===== config.mk =====
export PLATFORM = ihp-sg13g2
export DESIGN_NAME = rns_op_sequencer
export DESIGN_NICKNAME = d
export VERILOG_FILES = /design/src/rtl/rns_op_sequencer.sv
export SDC_FILE = /design/constraint.sdc
export NUM_CORES = 1
export LEC_CHECK = 0
export ABC_AREA = 1
export BUFFER_PORTS_ARGS = -buffer_cell sg13g2_buf_4
export CORE_ASPECT_RATIO = 1.5
export CORE_MARGIN = 20
export CORE_UTILIZATION = 35
export CTS_CLUSTER_DIAMETER = 50
export CTS_CLUSTER_SIZE = 8
export DETAILED_ROUTE_END_ITERATION = 10
export GPL_TIMING_DRIVEN = 0
export HOLD_SLACK_MARGIN = 0.03
export PLACE_DENSITY = 0.67
export SLEW_MARGIN = 10
export SYNTH_ARGS = -nofsm -noshare
export SYNTH_HDL_FRONTEND = slang
export SYNTH_SLANG_ARGS = --single-unit

===== constraint.sdc =====
create_clock -name clk -period 1 [get_ports clk]
set_input_delay 0.1 -clock clk [delete_from_list [all_inputs] [get_ports clk]]
set_output_delay 0.1 -clock clk [all_outputs]
set_load 0.01 [all_outputs]

===== src/rtl/rns_op_sequencer.sv =====
// Request sequencer for one residue channel: issues add/sub/mul to external units,
// steers the result mux, waits (with timeout) on the multiplier and holds the response.
module rns_op_sequencer #(
   parameter int MUL_TIMEOUT = 15,
   parameter int W           = 7
) (
   input  logic         clk,
   input  logic         rst,
   input  logic         req_valid,
   output logic         req_ready,
   input  logic [1:0]   req_op,
   input  logic [W-1:0] req_a,
   input  logic [W-1:0] req_b,
   output logic [W-1:0] op_a,
   output logic [W-1:0] op_b,
   output logic         mul_start,
   input  logic         mul_done,
   output logic         s0,
   output logic         s1,
   input  logic [W-1:0] mux_result,
   output logic         rsp_valid,
   input  logic         rsp_ready,
   output logic [W-1:0] rsp_result,
   output logic         rsp_err
);

   typedef enum logic [1:0] {IDLE, ISSUE, WAIT_MUL, RESP} state_t;

   localparam logic [7:0] TMO_LAST = 8'(MUL_TIMEOUT - 1);

   state_t     state;
   logic [1:0] op_q;
   logic [7:0] tmo_count;

   // All outputs are registered; each one is set on the transition into the state
   // where it must be visible, so req_ready/rsp_valid/mul_start/mux selects track state.
   always_ff @(posedge clk or posedge rst) begin
      if (rst) begin
         state      <= IDLE;
         req_ready  <= 1'b1;
         rsp_valid  <= 1'b0;
         mul_start  <= 1'b0;
         rsp_err    <= 1'b0;
         rsp_result <= '0;
         op_a       <= '0;
         op_b       <= '0;
         s1         <= 1'b1;
         s0         <= 1'b1;
         op_q       <= 2'b11;
         tmo_count  <= '0;
      end else begin
         mul_start <= 1'b0;
         case (state)
            IDLE: begin
               if (req_valid) begin
                  op_a      <= req_a;
                  op_b      <= req_b;
                  op_q      <= req_op;
                  {s1, s0}  <= req_op;
                  mul_start <= (req_op == 2'b10);
                  req_ready <= 1'b0;
                  state     <= ISSUE;
               end
            end
            ISSUE: begin
               case (op_q)
                  2'b00, 2'b01: begin
                     rsp_result <= mux_result;
                     rsp_err    <= 1'b0;
                     rsp_valid  <= 1'b1;
                     state      <= RESP;
                  end
                  2'b10: begin
                     tmo_count <= '0;
                     state     <= WAIT_MUL;
                  end
                  default: begin
                     rsp_result <= '0;
                     rsp_err    <= 1'b1;
                     rsp_valid  <= 1'b1;
                     state      <= RESP;
                  end
               endcase
            end
            // A done arriving on the timeout cycle still counts as a good result.
            WAIT_MUL: begin
               if (mul_done) begin
                  rsp_result <= mux_result;
                  rsp_err    <= 1'b0;
                  rsp_valid  <= 1'b1;
                  state      <= RESP;
               end else if (tmo_count == TMO_LAST) begin
                  rsp_result <= '0;
                  rsp_err    <= 1'b1;
                  rsp_valid  <= 1'b1;
                  state      <= RESP;
               end else begin
                  tmo_count <= tmo_count + 8'd1;
               end
            end
            RESP: begin
               if (rsp_ready) begin
                  rsp_valid <= 1'b0;
                  req_ready <= 1'b1;
                  {s1, s0}  <= 2'b11;
                  state     <= IDLE;
               end
            end
            default: state <= IDLE;
         endcase
      end
   end

endmodule


==> metrics <==
Final Hold Vio Count 0; reg2reg start state[1]; Clock power frac around a tenth; final setup margin -0.0466 ns; Final Non-Filler Cells 275; Final ANT Viol Nets 0; Final Cycle Share 105%; Slew Viols, Final 0; combinational power share 37.7%; Setup Viol. Count Final 16; Die X 117 um; CTS tree done; flop-to-flop setup slack -0.05 ns; Synth Cell Area 3120 um2; area leader, netlist dfrbpq_1; Tmin final 1.05 ns; Syn Nets roughly 200; Internal about 0.0047 W; Worst Path Max Fanout 8; grt total ovfl 0; synth cell count leaders 39 x dfrbpq_1, 37 x nand2_1, 19 x inv_1; Worst Min Path Start mux_result[2]; crit path from state[1]; Pwr Total about 0.0063 W; number of synthesis warnings 1; fraction of layout cells with a size suffix above 1 41.1%; Metal3 wire len 2550 um; Initial Util 37.1%; Detailed Route Iter0 Violations 98; Port Buf Inserts 54; max-fanout violation count 0; cell mode on critical path nand2_2; synth unique cells 18; Avg Inst Size Synth 17.9 um2; Static Leak around 270 nW; maximum VDD drop 8.93 mV; clock slew at reported path FFs around 0.040 ns; initial antenna violation count 0; share of the synthesized area in the top cell type 61.2%; Switch Pwr 0.00167 W; CP arrival around 1.2 ns; CORE AREA 8420 um2; area of the multi-input gates 1170 um2; P&R area growth vs syn 44.5%; RePlAce Congestion 0.522; Gate Count Post-Synth 174; # diodes 0; WP data required 1.10 ns; Synth Flop Type dfrbpq_1; RSZ-0062 raised after global routing true; fmax 955 MHz; number of H-tree levels 3; vias in the first global route 1,495; HPWL after DPL between 4000 and 5000 um; Synth area leaders dfrbpq_1 61%, nand2_1 8.6%, mux2_1 8.1%, o21ai_1 3.8%, inv_1 3.3%; All-Layer GR Usage 5.32%; vias per cell roughly 5.4; critical-path cell list inv_4 -> nor2_2 -> buf_8 -> nand2_2 -> buf_1 -> nor2_2 -> inv_2 -> nand2_2 -> buf_8 -> nand2_2 -> o21ai_1; Clk Latency, worst-skew pair 0.23 ns; Rows 29; hold crit path type in2reg; Crit. End Element register; Critical Path Source Type register; Place WS -0.371 ns; Sw Share 26.3%; failing checks setup timing; DRC viols 0; Fill cells 490; WL final between 6000 and 7000 um; crit-path leading delay family buffers and inverters; routed length on Metal2 between 3000 and 4000 um; die height 156 um; PwrDens 1410 nW/um2; # IOs 55; Buf/Inv on CP 5; WL/cell between 20 and 25 um; CTS root buffer buf_4; DRT Pass-1 Iters 4; register area share after synthesis roughly three fifths; worst-case clock buffer depth 2; max cap viols 0; CP max stage cell dfrbpq_2; Vias 1,493; first-pass GRT wire length 10,000 um; crit-path max cell delay 0.20 ns; DIE AREA 18,200 um2; Inserted Clock Buffers 9; Slew @ Worst Pin 0.234 ns; relative slew slack approximately nine tenths; status complete, but fails checks; #FFs+latches synth 39; worst hold slack 0.0414 ns; Metal4 WL 299 um; clock skew between 0.004 and 0.005 ns; most common cell in the netlist dfrbpq_1; Reg area 1920 um2; CTS sink cnt 39; WS Path Type reg2reg; placed insts between 200 and 250; Final nets just over 300; Reg power frac between 50 and 60%; largest net degree at the start of global routing 9; tapcell count 0
## repair_timing
| action | in CTS | in global routing |
|---|---|---|
| pin swaps | 5 | 6 |
| setup buffers | 17 | 9 |
| endpoints found under the setup margin | 26 | 33 |
| endpoints found under the hold margin | 2 | 0 |
| hold buffers | 2 | 0 |
| gates resized for setup | 18 | 27 |
## registers in the layout, summed over array words and instances, names as in the netlist
name / count
rsp_result: 7
state: 2
tmo_count: 8
req_ready: 1
op_q: 2
op_b: 7
s1: 1
op_a: 7
rsp_err: 1
s0: 1
rsp_valid: 1
mul_start: 1
## worst register-to-register path, delay by kind of cell, from the launching register on
kind | cells | stage delay, ns
buffers and inverters | 5 | 0.35
AND/OR/NAND/NOR | 5 | 0.32
flip-flops | 1 | 0.20
AO/OA/AOI/OAI | 1 | 0.04
## power by group through the flow
stage	Clock (W)	Sequential (W)	Combinational, W
detailed placement	0	0.00327	0.00186
global placement	0	0.00327	0.00178
floorplan	0	0.00331	0.000849
finish	0.000680	0.00327	0.00239
CTS	0.000699	0.00327	0.00214
global route	0.000765	0.00333	0.00261
## cell type report
cell class	count	area share, %
Sequential cell	39	42.5
Multi-Input combinational cell	113	26.0
Timing Repair Buffer	91	25.6
Clock buffer	9	2.90
Inverter	21	2.78
Buffer	1	0.201
Clock inverter	1	0.121
## per-layer routing
metal	track usage [%]	vias up	share of wire (%)
Metal5	0	-	0
Metal2	15.2	659	58
Metal1	-	795	-
Metal4	0	0	4.4
Metal3	7.19	39	38
## per-stage QoR
step / util, % / setup TNS, ns / instance area (um2)
6_report: 53.6 / -0.417 / 4510
5_1_grt: 53.6 / -1.84 / 4510
4_1_cts: 51.6 / -0.0738 / 4350
3_5_place_dp: 47.2 / -5.03 / 3980
3_3_place_gp: 46.4 / -13.70 / 3900
2_1_floorplan: - / 0 / 3120
## final timing paths
check / to / cells after the start
min in group asynchronous: tmo_count[4] / 2
max in group asynchronous: op_q[0] / 4
setup reg to reg: rsp_err / 11
setup / recovery: rsp_err / 11
hold / removal: rsp_result[2] / 3
hold reg to reg: rsp_result[3] / 2
## logic make-up (layout without fill, tap and decap cells)
| logic type | Yosys count | in the layout | share of synthesized area (%) |
|---|---|---|---|
| and+or+nand+nor | 76 | 76 | 19.8 |
| DFF | 39 | 39 | 61.2 |
| AOI/OAI and AO/OA | 23 | 23 | 6.69 |
| buffers and inverters | 22 | 123 | 4.19 |
| muxes | 14 | 14 | 8.14 |
## cell usage in the layout, fill, tap and decap left out, drive strengths merged
| master | n |
|---|---|
| buf | 99 |
| nand2 | 44 |
| dfrbpq | 39 |
| inv | 22 |
| nor2 | 15 |
| mux2 | 14 |
| o21ai | 13 |
| nand3 | 10 |
| a21oi | 10 |
| nand2b | 3 |
| dlygate4sd3 | 2 |
| nor2b | 2 |
| nor3 | 1 |
| nand4 | 1 |
Power figures use the tool's default switching activity.
